## src/rtl/accel_sample_filter_if.sv

```systemverilog
// Sample-filter bus: raw accelerometer samples in, windowed average and tilt flag out.
//   in_data   : signed 8-bit sample from the SPI driver
//   in_valid  : sample strobe
//   clear     : synchronous flush of the filter
//   avg       : signed 8-bit windowed average
//   avg_valid : one-cycle pulse when avg/tilt were updated
//   tilt      : |avg| >= threshold
//   filled    : window holds a full set of samples
// master drives the sample side, slave is the filter.
interface accel_sample_filter_if;
    logic [7:0] in_data;
    logic       in_valid;
    logic       clear;
    logic [7:0] avg;
    logic       avg_valid;
    logic       tilt;
    logic       filled;

    modport master (
        output in_data, in_valid, clear,
        input  avg, avg_valid, tilt, filled
    );

    modport slave (
        input  in_data, in_valid, clear,
        output avg, avg_valid, tilt, filled
    );
endinterface

```

## src/rtl/accel_sample_filter.sv

```systemverilog
// Moving-average and tilt-detect stage for one accelerometer axis.
// Keeps the last 2^LOG2_DEPTH samples in a circular window, maintains a running
// sum, and presents a registered floor-average plus tilt flag one edge after
// each qualifying sample.
//   CLK12M : system clock, rising edge
//   RST_N  : asynchronous active-low reset
//   sf     : filter bus (slave side), see accel_sample_filter_if
module accel_sample_filter #(
    parameter int unsigned LOG2_DEPTH = 3,
    parameter int unsigned THRESH     = 64
) (
    input  logic                  CLK12M,
    input  logic                  RST_N,
    accel_sample_filter_if.slave  sf
);
    localparam int unsigned DEPTH = 1 << LOG2_DEPTH;
    localparam int unsigned SW    = 8 + LOG2_DEPTH;
    localparam int unsigned CW    = LOG2_DEPTH + 1;

    typedef enum logic {FILL, RUN} state_t;

    state_t                 state, state_nxt;
    logic [7:0]             win [DEPTH];
    logic [LOG2_DEPTH-1:0]  wr_ptr, wr_ptr_nxt;
    logic [CW-1:0]          fill_cnt, fill_cnt_nxt;
    logic signed [SW-1:0]   sum, sum_nxt;
    logic                   filled_r, filled_nxt;
    logic                   pend, pend_nxt;
    logic [7:0]             avg_r, avg_nxt;
    logic                   tilt_r, tilt_nxt;
    logic                   avg_valid_r, avg_valid_nxt;

    logic                   accept_c;
    logic [7:0]             oldest_c;
    logic [7:0]             avg_c;
    logic [8:0]             avg_ext_c;
    logic [8:0]             mag_c;

    assign accept_c  = sf.in_valid & ~sf.clear;
    // Before the window is full the slot being overwritten holds stale data.
    assign oldest_c  = (state == RUN) ? win[wr_ptr] : 8'd0;
    assign avg_c     = 8'(sum >>> LOG2_DEPTH);
    // 9-bit magnitude so that -128 maps to 128.
    assign avg_ext_c = 9'($signed(avg_c));
    assign mag_c     = avg_ext_c[8] ? (~avg_ext_c + 9'd1) : avg_ext_c;

    // Next-state, datapath and output-stage logic.
    always_comb begin
        state_nxt     = state;
        wr_ptr_nxt    = wr_ptr;
        fill_cnt_nxt  = fill_cnt;
        sum_nxt       = sum;
        filled_nxt    = filled_r;
        pend_nxt      = 1'b0;
        avg_nxt       = avg_r;
        tilt_nxt      = tilt_r;
        avg_valid_nxt = 1'b0;

        // pend marks that sum was updated by a qualifying sample last edge.
        if (pend) begin
            avg_nxt       = avg_c;
            tilt_nxt      = (mag_c >= 9'(THRESH));
            avg_valid_nxt = 1'b1;
        end

        if (sf.clear) begin
            state_nxt     = FILL;
            wr_ptr_nxt    = '0;
            fill_cnt_nxt  = '0;
            sum_nxt       = '0;
            filled_nxt    = 1'b0;
            avg_nxt       = 8'd0;
            tilt_nxt      = 1'b0;
            avg_valid_nxt = 1'b0;
        end else if (accept_c) begin
            wr_ptr_nxt = wr_ptr + LOG2_DEPTH'(1);
            sum_nxt    = sum + SW'($signed(sf.in_data)) - SW'($signed(oldest_c));
            case (state)
                FILL: begin
                    fill_cnt_nxt = fill_cnt + CW'(1);
                    if (fill_cnt == CW'(DEPTH - 1)) begin
                        state_nxt  = RUN;
                        filled_nxt = 1'b1;
                        pend_nxt   = 1'b1;
                    end
                end
                RUN: pend_nxt = 1'b1;
                default: state_nxt = FILL;
            endcase
        end
    end

    // State and control registers.
    always_ff @(posedge CLK12M or negedge RST_N) begin
        if (!RST_N) begin
            state       <= FILL;
            wr_ptr      <= '0;
            fill_cnt    <= '0;
            sum         <= '0;
            filled_r    <= 1'b0;
            pend        <= 1'b0;
            avg_r       <= 8'd0;
            tilt_r      <= 1'b0;
            avg_valid_r <= 1'b0;
        end else begin
            state       <= state_nxt;
            wr_ptr      <= wr_ptr_nxt;
            fill_cnt    <= fill_cnt_nxt;
            sum         <= sum_nxt;
            filled_r    <= filled_nxt;
            pend        <= pend_nxt;
            avg_r       <= avg_nxt;
            tilt_r      <= tilt_nxt;
            avg_valid_r <= avg_valid_nxt;
        end
    end

    // Window storage; contents are masked by FILL state so no reset is needed.
    always_ff @(posedge CLK12M) begin
        if (accept_c) begin
            win[wr_ptr] <= sf.in_data;
        end
    end

    assign sf.avg       = avg_r;
    assign sf.tilt      = tilt_r;
    assign sf.avg_valid = avg_valid_r;
    assign sf.filled    = filled_r;
endmodule

```

## src/flat_wrapper.sv

```systemverilog
// flat-port wrapper written by rule: the top's interface ports become plain ports
module accel_sample_filter_flat 
#(
    parameter int unsigned LOG2_DEPTH = 3,
    parameter int unsigned THRESH     = 64
)
  (CLK12M, RST_N, sf_in_data, sf_in_valid, sf_clear, sf_avg, sf_avg_valid, sf_tilt, sf_filled);
  accel_sample_filter_if sf_i ();
  input  logic CLK12M;
  input  logic RST_N;
  input wire logic [$bits(sf_i.in_data)-1:0] sf_in_data;
  input wire logic [$bits(sf_i.in_valid)-1:0] sf_in_valid;
  input wire logic [$bits(sf_i.clear)-1:0] sf_clear;
  output wire logic [$bits(sf_i.avg)-1:0] sf_avg;
  output wire logic [$bits(sf_i.avg_valid)-1:0] sf_avg_valid;
  output wire logic [$bits(sf_i.tilt)-1:0] sf_tilt;
  output wire logic [$bits(sf_i.filled)-1:0] sf_filled;
  assign sf_i.in_data = sf_in_data;
  assign sf_i.in_valid = sf_in_valid;
  assign sf_i.clear = sf_clear;
  assign sf_avg = sf_i.avg;
  assign sf_avg_valid = sf_i.avg_valid;
  assign sf_tilt = sf_i.tilt;
  assign sf_filled = sf_i.filled;
  accel_sample_filter #(.LOG2_DEPTH(LOG2_DEPTH), .THRESH(THRESH)) u_core (.CLK12M(CLK12M), .RST_N(RST_N), .sf(sf_i));
endmodule
```

## config.mk

```make
export PLATFORM = asap7
export DESIGN_NAME = accel_sample_filter_flat
export DESIGN_NICKNAME = d
export VERILOG_FILES = /design/src/rtl/accel_sample_filter_if.sv /design/src/rtl/accel_sample_filter.sv /design/src/flat_wrapper.sv
export SDC_FILE = /design/constraint.sdc
export NUM_CORES = 1
export LEC_CHECK = 0
export BUFFER_PORTS_ARGS = -buffer_cell BUFx2_ASAP7_75t_R
export CORE_MARGIN = 1
export CORE_UTILIZATION = 47
export CORNER = TC
export DETAILED_ROUTE_END_ITERATION = 12
export GPL_ROUTABILITY_DRIVEN = 0
export GPL_TIMING_DRIVEN = 0
export PLACE_DENSITY = 0.74
export SYNTH_ARGS = -nofsm -noshare
export SYNTH_HDL_FRONTEND = slang
export SYNTH_SLANG_ARGS = --single-unit
```

## constraint.sdc

```tcl
# times in ps, capacitances in fF
create_clock -name CLK12M -period 680 [get_ports CLK12M]
set_input_delay 102 -clock CLK12M [delete_from_list [all_inputs] [get_ports CLK12M]]
set_output_delay 102 -clock CLK12M [all_outputs]
set_load 1 [all_outputs]
```

==> impl_results.rst, run 1 <==
.. list-table::
   :header-rows: 1

   * - Metric
     - Value
   * - Min setup slack post-route
     - 14.5 ps
   * - Area delta synth->final
     - 10.2%
   * - IR drop worst, VDD
     - 1.71 mV
   * - H-Tree Depth
     - 3
   * - Clock latency at the later pin of the worst-skew pair
     - 67 ps
   * - Number of maximum-capacitance violations
     - 0
   * - Final core occ
     - 53.2%
   * - Final antenna-violating net count
     - 0
   * - Count of pins on the block boundary
     - 23
   * - Routed wl M4
     - about 130 um
   * - Post-detailed-route DRC marker count
     - 0
   * - Half-perimeter wire length of the detailed placement result
     - 1040 um
   * - Placed standard-cell area
     - around 82 um2
   * - Routed length on M2
     - about 530 um
   * - Clock period minus worst slack
     - 666 ps
   * - Arrival @ worst endpoint
     - between 700 and 800 ps
   * - CTS Root Cell
     - BUFx4
   * - Class of the most critical setup path
     - register to register
   * - Run status
     - finished clean
   * - Count of vias placed by the detailed router
     - a little over 5000
   * - Power per standard cell area
     - 6150 nW/um2
   * - Xor/xnor share of the synthesized area
     - 4.00%
   * - Placement-stage worst setup slack
     - -4.24 ps
   * - Full die area
     - 217 um2
   * - Class of the most critical hold timing path
     - input port to asynchronous set/reset pin
   * - Core box area
     - 158 um2
   * - Total length of routed M3 wires
     - 697 um
   * - Worst clock skew
     - 4.90 ps
   * - Primary flip-flop cell chosen by synthesis mapping
     - DFFHQNx1
   * - IO Port Bufs
     - 20
   * - Critical path peak fanout
     - 10
   * - Number of global-route vias before repair
     - approximately 4700
   * - Maximum number of pins on one net before global-route repair
     - 32
   * - Crit start category
     - register
   * - RSZ-0062 raised after global routing
     - false
   * - Synth Register Bits
     - 95
   * - Static leakage
     - 68.2 nW
   * - Share of the yosys chip area belonging to registers
     - roughly two fifths
   * - Simple-gate share of the synthesized area
     - 23.4%
   * - Routed wire length
     - 1380 um
   * - Final cycle utilization of the critical path
     - 97.9%
   * - Number of max-slew violations in the final report
     - 0
   * - Fillcell total
     - 800
   * - Instance count of the mapped netlist
     - 573
   * - Row count
     - 46
   * - Area share of fa/ha/maj cells after synthesis
     - 3.72%
   * - Timing-limited maximum frequency
     - 1500 MHz
   * - Total of cells resized after clock tree synthesis
     - 0
   * - Ratio of cells with drive above 1 in the final layout
     - 41.1%
   * - DR WL/cell
     - roughly 1.9 um
   * - Clock buffers created by TritonCTS
     - 9
   * - Final Cell Area
     - between 80 and 90 um2
   * - Overall fraction of global-route tracks in use
     - 8.13%
   * - Remaining Overflow, GRT
     - 0
   * - Initial standard-cell utilization of the core
     - 48.3%
   * - TritonCTS clock tree
     - done
   * - Yosys Warn Count
     - 1
   * - Max-Slew Margin vs Limit
     - between 50% and 60%
   * - Required time worst endpoint
     - between 700 and 800 ps
   * - Number of buffers between clock root and the deepest sink
     - 2
   * - Combinational family with the most area after synthesis
     - simple AND/OR/NAND/NOR gates
   * - Proportion of register bits with asynchronous set or reset after synthesis
     - roughly a third
   * - Post-synth cell types
     - 32
   * - Clock transition at path regs
     - ~27 ps
   * - Die extent in x
     - 14.7 um
   * - Violation count after the first detailed-route iteration
     - 159
   * - Area taken by multi-input logic gates
     - 40.9 um2
   * - Netlist Area Pre-Place
     - 76.1 um2
   * - Worst Tran Pin Value
     - 135 ps
   * - Final worst hold slack
     - 52.2 ps
   * - Mean cell area of the mapped netlist
     - approximately 0.13 um2
   * - Via density
     - just under 7
   * - Synthesized-area fraction occupied by ao, oa, aoi and oai cells
     - between 20% and 30%
   * - Kind of end point of the critical path
     - register
   * - TritonCTS sink count
     - 95
   * - Overall die height
     - 14.7 um
   * - First-pass iteration count of the detailed router
     - 4
   * - Global-route wire length before repair
     - 2220 um
   * - Endpoints failing hold
     - 0
   * - Number of nets in the finished design
     - 664
   * - N_diodes
     - 0
   * - Setup-violating endpoint count in the final report
     - 0
   * - Sequential standard cell area
     - 30.4 um2
==> cell families (layout without fill, tap and decap cells) <==
| kind of cell | count (synthesis) | in the layout |
|---|---|---|
| AOI/OAI and AO/OA | 162 | 162 |
| xor gates and xnor gates | 19 | 19 |
| adders and majority gates | 16 | 16 |
| buffers and inverters | 81 | 125 |
| DFF | 95 | 95 |
| other | 1 | 31 |
| and+or+nand+nor | 199 | 199 |
==> cells in the final DEF (no fill, tap or decap), types with 15 or more instances in the layout <==
cell and instances:
TIEHIx1 31, NOR2x1 15, OA21x2 60, NAND2x1 74
AO21x1 45, DFFHQNx1 64, OR3x1 23, BUFx2 59
INVx1 43, OR2x2 19, OA211x2 33, DFFASRHQNx1 31
AND2x2 43
==> worst max-delay path: stages (launching register included) <==
cell	delay (ps)
DFFASRHQNx1	80
BUFx6f	32
BUFx2	32
BUFx2	40
AND2x2	28
AO21x1	24
OA211x2	33
OR3x1	35
FAx1	88
FAx1	52
MAJx2	36
AOI221x1	30
OR2x2	36
MAJx2	28
OA21x2	25
XNOR2x2	27
OAI22x1	13
==> final timing paths <==
check | start | end | slack [ps] | cells past startpoint
max | u_core.wr_ptr[0]$_DFFE_PN0P_ | u_core.sum[8]$_DFFE_PN0P_ | 14 | 16
min | RST_N | u_core.sf.avg[5]$_DFFE_PN0P_ | 52 | 1
max reg2reg | u_core.wr_ptr[0]$_DFFE_PN0P_ | u_core.sum[8]$_DFFE_PN0P_ | 14 | 16
min reg2reg | u_core.sum[8]$_DFFE_PN0P_ | u_core.sum[8]$_DFFE_PN0P_ | 61 | 1
max in group asynchronous | RST_N | u_core.fill_cnt[2]$_DFFE_PN0P_ | 594 | 1
min in group CLK12M | sf_clear | u_core.sum[10]$_DFFE_PN0P_ | 58 | 2
==> cells in the mapped netlist, types with 10 or more instances <==
library cell / number / area [um2]
AND2x2: 43 / 3.76
AND3x1: 11 / 0.962
AO21x1: 45 / 3.94
BUFx2: 37 / 2.70
DFFASRHQNx1: 31 / 11.8
DFFHQNx1: 64 / 18.7
FAx1: 10 / 2.04
INVx1: 43 / 1.88
NAND2x1: 74 / 6.47
NOR2x1: 15 / 1.31
OA211x2: 33 / 3.85
OA21x2: 60 / 6.12
OR2x2: 19 / 1.66
OR3x1: 23 / 2.01
XNOR2x2: 14 / 2.25
==> per-stage QoR <==
step	cells	power (W)	TNS [ps]
after floorplan	603	0.000404	0
final	739	0.000515	0
after CTS	733	0.000513	0
after global routing	739	0.000533	0
after global placement	715	0.000423	0
after detailed placement	715	0.000426	-4.24
==> state kept, by name (all words and copies together), names as in the netlist, 3 cells and up <==
signal           cells
u_core.fill_cnt      4
u_core.win          64
u_core.sum          11
u_core.sf.avg        8
u_core.wr_ptr        3
==> routing by layer <==
| layer | share of wire, % | vias to the layer above | global-route usage (%) |
|---|---|---|---|
| M2 | 39 | 2827 | 18.7 |
| M4 | 9.6 | 28 | 2.74 |
| M6 | 0 | 0 | 0 |
| M1 | - | 2002 | - |
| M5 | 1.2 | 0 | 1.39 |
| M3 | 50 | 250 | 16.6 |
| M7 | 0 | - | 0 |
==> area by class of cell <==
type	count	area share, %
tie	31	1.62
sequential	95	36.3
buffer	38	3.39
clock buffer	13	1.62
inverter	43	2.24
timing repair buffer	28	2.57
clock inverter	3	0.261
multi-input combinational	396	48.8
tap	92	3.20
==> where the power goes <==
part	switching [W]	total [W]	internal, W
Clock	0.0000532	0.0000899	0.0000368
Combinational	0.0000963	0.000216	0.000119
Sequential	0.0000207	0.000210	0.000189
Total	0.000170	0.000515	0.000345
==> repair_timing <==
item / CTS / global route
setup endpoints to repair: 1 / 2
setup buffers: 2 / 6
pin swaps: 2 / 3
hold buffers: 0 / 0
endpoints found under the hold margin: 0 / 0
No activity file was read; power rests on OpenSTA's default activity.
==> run 2, diff against run 1 <==
CTS_BUF_LIST = BUFx2_ASAP7_75t_R BUFx4_ASAP7_75t_R BUFx8_ASAP7_75t_R   (was unset)
==> run 2 against run 1 <==
Die area unchanged. Sequential share of layout area up 0.082 points. Register-to-register slack improved by 13 ps. Clock power is 8.5% lower. Sequential cell count unchanged. Combinational power about the same. Global-route usage about the same. First-iteration DRC count is 3.8% higher. Via count decreased by 0.96%. Cell count did not move. Fmax rose by 2.0%. Sequential power about the same.
==> impl_results.rst, run 2 (synthesized netlist as in run 1, its figures left out) <==
.. list-table::
   :header-rows: 1

   * - Metric
     - Value
   * - Run status
     - finished clean
   * - Ratio of cells with drive above 1 in the final layout
     - 41.0%
   * - Cell-by-cell trace of the critical path
     - BUFx6f > BUFx2 > BUFx2 > AND2x2 > AO21x1 > OA211x2 > OR3x1 > FAx1 > OR2x2 > OAI21x1 > AOI221x1 > OR2x2 > MAJx2 > OA21x2 > XNOR2x2 > OAI22x1
   * - Critical path peak fanout
     - 10
   * - Number of max-slew violations in the final report
     - 0
   * - Final cycle utilization of the critical path
     - 95.9%
   * - Placement-stage worst setup slack
     - -4.24 ps
   * - Post-detailed-route DRC marker count
     - 0
   * - Final antenna-violating net count
     - 0
   * - Overall die height
     - 14.7 um
   * - Static leakage
     - about 68 nW
   * - Via density
     - 6.84
   * - Total of cells resized after clock tree synthesis
     - 0
   * - Placed standard-cell area
     - 81.6 um2
   * - Slowest stage cell on the critical path
     - FAx1
   * - Max FFs per register
     - between 60 and 70
   * - Worst Tran Pin Value
     - 130 ps
   * - IO Port Bufs
     - 20
   * - Timing-limited maximum frequency
     - 1530 MHz
   * - IR drop worst, VDD
     - 1.60 mV
   * - Worst clock skew
     - 4.63 ps
   * - Power per standard cell area
     - 6070 nW/um2
   * - Sequential standard cell area
     - 30.4 um2
   * - Clock buffers created by TritonCTS
     - 9
   * - Number of global-route vias before repair
     - 4677
   * - Final Cell Area
     - 83.6 um2
   * - Min setup slack post-route
     - 27.6 ps
   * - CTS Hold Buffers Added
     - 0
   * - CP delay by family, top
     - simple AND/OR/NAND/NOR gates
   * - Slowest cell delay on critical path
     - 107 ps
   * - Fillcell total
     - around 800
   * - Global-route wire length before repair
     - around 2200 um
   * - Number of nets in the finished design
     - 664
   * - Routed wire length
     - 1380 um
   * - Half-perimeter wire length of the detailed placement result
     - 1040 um
   * - Required time worst endpoint
     - slightly above 700 ps
   * - Crit start category
     - register
   * - Overall fraction of global-route tracks in use
     - 8.14%
   * - H-Tree Depth
     - 3
   * - Violation count after the first detailed-route iteration
     - 165
   * - CTS Root Cell
     - BUFx4
   * - TritonCTS clock tree
     - done
   * - TritonCTS sink count
     - 95
   * - Kind of end point of the critical path
     - register
   * - First-pass iteration count of the detailed router
     - 4
   * - Area taken by multi-input logic gates
     - a little over 40 um2
   * - Arrival @ worst endpoint
     - between 600 and 700 ps
   * - Count of pins on the block boundary
     - 23
   * - Row count
     - 46
   * - N_diodes
     - 0
   * - Area delta synth->final
     - 9.90%
   * - Clock latency at the later pin of the worst-skew pair
     - approximately 67 ps
   * - Setup-violating endpoint count in the final report
     - 0
   * - Count of vias placed by the detailed router
     - ~5000
   * - Maximum number of pins on one net before global-route repair
     - 32
   * - DR WL/cell
     - 1.87 um
   * - Most common cell after layout, fill and taps aside
     - NAND2x1
   * - Count of buffer and inverter cells on the critical path
     - 3
   * - Endpoints failing hold
     - 0
   * - Remaining Overflow, GRT
     - 0
   * - Full die area
     - 217 um2
   * - Max-Slew Margin vs Limit
     - between 50% and 60%
   * - Class of the most critical setup path
     - register to register
   * - Clock period minus worst slack
     - 652 ps
   * - Top reg by flops
     - u_core.win
   * - RSZ-0062 raised after global routing
     - false
   * - Number of buffers between clock root and the deepest sink
     - 2
   * - Clock transition at path regs
     - 27 ps
   * - Number of maximum-capacitance violations
     - 0
   * - Class of the most critical hold timing path
     - input port to asynchronous set/reset pin
   * - Core box area
     - approximately 160 um2
   * - Die extent in x
     - 14.7 um
   * - Most frequent cells in the layout
     - 74 x NAND2x1, 64 x DFFHQNx1, 60 x OA21x2, 59 x BUFx2, 45 x AO21x1
   * - Initial standard-cell utilization of the core
     - about 48%
[run 2: changes by cell type in the layout (fill, tap and decap cells not counted), sizes merged]
cell and change:
BUF -2, INV +2
[run 2: report_power, final]
group | switching, W | leakage (nW) | total, W | internal (W)
clock network | 0.0000531 | 1.52 | 0.0000823 | 0.0000292
registers | 0.0000207 | 18.8 | 0.000210 | 0.000189
logic | 0.0000962 | 47.5 | 0.000215 | 0.000119
[run 2: through the flow]
step	std cells	power (W)	setup TNS, ps	util (%)	hold WS [ps]
finish	739	0.000508	0	53.1	52.2
global route	739	0.000525	0	53.1	49.9
CTS	732	0.000505	0	52.7	53.4
detailed placement	715	0.000426	-4.24	51.7	62.1
global placement	715	0.000423	0	51.7	62.4
floorplan	603	0.000404	0	-	58.6
[run 2: final cells by class]
class	count	area share (%)
sequential	95	36.4
clock inverter	5	0.383
buffer	38	3.40
clock buffer	11	1.27
multi-input combinational	396	48.9
inverter	43	2.25
tap	92	3.21
timing repair buffer	28	2.58
tie	31	1.62
[run 2: repair_timing]
| action | in CTS | in global routing |
|---|---|---|
| endpoints found under the setup margin | 1 | 2 |
| setup buffers | 1 | 7 |
| hold endpoints to repair | 0 | 0 |
| pin swaps | 2 | 4 |
| cloned | 0 | 0 |
[run 2: worst paths after layout]
check,startpoint,to,slack (ps),depth (start not counted)
worst max register to register,u_core.wr_ptr[0]$_DFFE_PN0P_,u_core.sum[8]$_DFFE_PN0P_,28,16
worst min register to register,u_core.sum[8]$_DFFE_PN0P_,u_core.sum[8]$_DFFE_PN0P_,60,1
min in group CLK12M,sf_clear,u_core.sum[10]$_DFFE_PN0P_,58,2
max in group asynchronous,RST_N,u_core.fill_cnt[2]$_DFFE_PN0P_,595,1
worst min-delay path,RST_N,u_core.sf.avg[5]$_DFFE_PN0P_,52,1
worst max-delay path,u_core.wr_ptr[0]$_DFFE_PN0P_,u_core.sum[8]$_DFFE_PN0P_,28,16
[run 2: layer usage]
layer	share of wire [%]	GRT usage [%]	wire length, um	vias to the layer above
M4	8.9	2.35	123	25
M5	1.5	1.85	21	0
M2	39	18.8	541	2793
M3	50	16.6	692	238
M6	0	0	0	0
M7	0	0	0	-
M1	-	-	-	2002
[run 2: worst reg2reg max path, stage delays in order, from the launching register on]
cell and delay [ps]:
DFFASRHQNx1 80, BUFx6f 33, BUFx2 33, BUFx2 42, AND2x2 28, AO21x1 23, OA211x2 33, OR3x1 36
FAx1 107, OR2x2 47, OAI21x1 10, AOI221x1 31, OR2x2 36, MAJx2 28, OA21x2 25, XNOR2x2 27
OAI22x1 13
==> run 3, diff against run 2 <==
CORE_MARGIN = 2.5   (was 1)
GPL_TIMING_DRIVEN = unset   (was 0)
==> run 3 against run 2 <==
Hold slack gained 0.88 ps. Utilization down 1.2 points. Critical endpoint unchanged. Cell count decreased by 4.5%. Combinational power shrank 3%. First-iteration DRC count shrank 7.9%. Routed wire length down 3.0%. Design area is 2.6% lower. Highest routed layer unchanged. Clock-buffer cell count did not move. Sequential power hardly changed. Largest power group is now sequential cells. Clock power increased by 8.6%. Die area is 45% higher.
==> impl_results.rst, run 3 (synthesized netlist as in run 1, its figures left out) <==
.. list-table::
   :header-rows: 1

   * - Metric
     - Value
   * - Sum of negative setup slack
     - 0 ps
   * - Placed standard-cell area
     - 79.9 um2
   * - Remaining Overflow, GRT
     - 0
   * - Maximum number of pins on one net before global-route repair
     - 32
   * - Final Cell Area
     - 81.5 um2
   * - Max FFs per register
     - between 60 and 70
   * - Number of placed cells counting well taps
     - 690
   * - Clock transition at path regs
     - 29 ps
   * - Global-route wire length before repair
     - 2200 um
   * - Power share of the clock group
     - 17.6%
   * - Kind of end point of the critical path
     - register
   * - Final cycle utilization of the critical path
     - 95.0%
   * - Number of maximum-capacitance violations
     - 0
   * - Ratio of cells with drive above 1 in the final layout
     - 37.9%
   * - Total length of routed M3 wires
     - 649 um
   * - Area taken by multi-input logic gates
     - 40.9 um2
   * - Full die area
     - 314 um2
   * - Endpoints failing hold
     - 0
   * - Power share of the sequential group
     - 41.3%
   * - Die extent in x
     - around 18 um
   * - Via density
     - 6.86
   * - Initial standard-cell utilization of the core
     - approximately half
   * - Internal power
     - 0.000338 W
   * - Timing-limited maximum frequency
     - 1550 MHz
   * - Max-Slew Margin vs Limit
     - 36.5%
   * - Filler-free cell count of the finished design
     - 706
   * - TritonCTS clock tree
     - done
   * - Violation count after the first detailed-route iteration
     - 152
   * - Half-perimeter wire length of the detailed placement result
     - 1000 um
   * - Area delta synth->final
     - 7.03%
   * - Run status
     - finished clean
   * - IR drop worst, VDD
     - 1.49 mV
   * - Post-detailed-route DRC marker count
     - 0
   * - CTS Root Cell
     - BUFx4
   * - Overall die height
     - 17.7 um
   * - Overall fraction of global-route tracks in use
     - ~5.2%
   * - CTS Hold Buffers Added
     - 0
   * - TritonCTS sink count
     - 95
   * - Count of vias placed by the detailed router
     - roughly 4800
   * - Total of cells resized after clock tree synthesis
     - 0
   * - Number of global-route vias before repair
     - ~4500
   * - N_diodes
     - 0
   * - Most frequent cells in the layout
     - 74 x NAND2x1, 64 x DFFHQNx1, 60 x OA21x2, 45 x AO21x1
   * - Clock buffers created by TritonCTS
     - 9
   * - Power per standard cell area
     - ~6200 nW/um2
   * - Most common cell after layout, fill and taps aside
     - NAND2x1
   * - Worst clock skew
     - 4.61 ps
   * - Core box area
     - 157 um2
   * - Final antenna-violating net count
     - 0
   * - Critical path peak fanout
     - 19
   * - Static leakage
     - roughly 65 nW
   * - Placement-stage worst setup slack
     - 46.2 ps
   * - H-Tree Depth
     - 3
   * - Fillcell total
     - between 700 and 800
   * - Class of the most critical hold timing path
     - input port to asynchronous set/reset pin
   * - Class of the most critical setup path
     - register to register
   * - Number of nets in the finished design
     - 631
   * - Worst Tran Pin Value
     - 203 ps
   * - Routed wl M4
     - 113 um
   * - IO Port Bufs
     - 22
   * - Crit start category
     - register
   * - Required time worst endpoint
     - 725 ps
   * - Comb power frac
     - approximately two fifths
   * - Number of buffers between clock root and the deepest sink
     - 2
   * - Number of post-CTS setup repair buffers
     - 0
   * - Top reg by flops
     - u_core.win
   * - Switching part of the total
     - 33.6%
   * - Number of max-slew violations in the final report
     - 0
   * - Arrival @ worst endpoint
     - 691 ps
   * - Min setup slack post-route
     - 34.3 ps
   * - Final worst hold slack
     - 53.1 ps
   * - Routed wire length
     - 1340 um
   * - Count of pins on the block boundary
     - 23
   * - RSZ-0062 raised after global routing
     - false
   * - Routed length on M2
     - 551 um
   * - Row count
     - 46
   * - Sequential standard cell area
     - 30.4 um2
   * - NetSw
     - 0.000171 W
   * - DR WL/cell
     - ~1.9 um
   * - Clock latency at the later pin of the worst-skew pair
     - 66 ps
   * - Setup-violating endpoint count in the final report
     - 0
   * - First-pass iteration count of the detailed router
     - 4
   * - Clock period minus worst slack
     - ~650 ps
run 3: worst paths after layout:
kind                                                endpoint  slack, ps                          from  cells after the start
worst max-delay path               u_core.sum[8]$_DFFE_PN0P_         34  u_core.wr_ptr[0]$_DFFE_PN0P_                     15
worst max register to register     u_core.sum[8]$_DFFE_PN0P_         34  u_core.wr_ptr[0]$_DFFE_PN0P_                     15
worst min-delay path            u_core.sf.avg[5]$_DFFE_PN0P_         53                         RST_N                      1
worst min register to register     u_core.sum[8]$_DFFE_PN0P_         60     u_core.sum[8]$_DFFE_PN0P_                      1
min in group CLK12M               u_core.sum[10]$_DFFE_PN0P_         58                      sf_clear                      2
max in group asynchronous          u_core.sum[2]$_DFFE_PN0P_        591                         RST_N                      1
run 3: power by group through the flow:
stage | Clock (W) | Sequential [W] | Combinational [W]
after floorplan | 0 | 0.000213 | 0.000191
after global placement | 0 | 0.000216 | 0.000206
after detailed placement | 0 | 0.000216 | 0.000209
after CTS | 0.0000912 | 0.000210 | 0.000209
after global routing | 0.0000959 | 0.000212 | 0.000219
final | 0.0000894 | 0.000210 | 0.000209
run 3: through the flow:
step | util (%) | total power, W
detailed placement | 50.9 | 0.000425
CTS | 51.9 | 0.000511
floorplan | - | 0.000404
global route | 51.9 | 0.000527
global placement | 50.9 | 0.000422
finish | 51.9 | 0.000509
run 3: layout make-up:
class / instances / area share, %
multi-input combinational: 396 / 50.2
sequential: 95 / 37.3
timing repair buffer: 33 / 3.22
tie: 31 / 1.66
tap: 92 / 3.29
clock buffer: 11 / 1.43
clock inverter: 5 / 0.501
inverter: 43 / 2.31
run 3: worst max-delay path, stage by stage (launching register included):
cell and delay [ps]:
DFFASRHQNx1 71, INVx1 37, BUFx3 44, AO21x1 30, OR2x2 22, OA211x2 34
OR3x1 36, FAx1 110, OA211x2 78, AOI21x1 15, INVx1 20, OR2x2 30
MAJx2 28, OA21x2 24, XNOR2x2 26, OAI22x1 13
run 3: routing by layer:
| metal | track usage, % | vias up | part of all wire [%] |
|---|---|---|---|
| M6 | 0 | 0 | 0 |
| M1 | - | 1937 | - |
| M4 | 1.56 | 18 | 8.5 |
| M7 | 0 | - | 0 |
| M5 | 1.31 | 0 | 1.7 |
| M2 | 12.2 | 2681 | 41 |
| M3 | 10.2 | 206 | 49 |
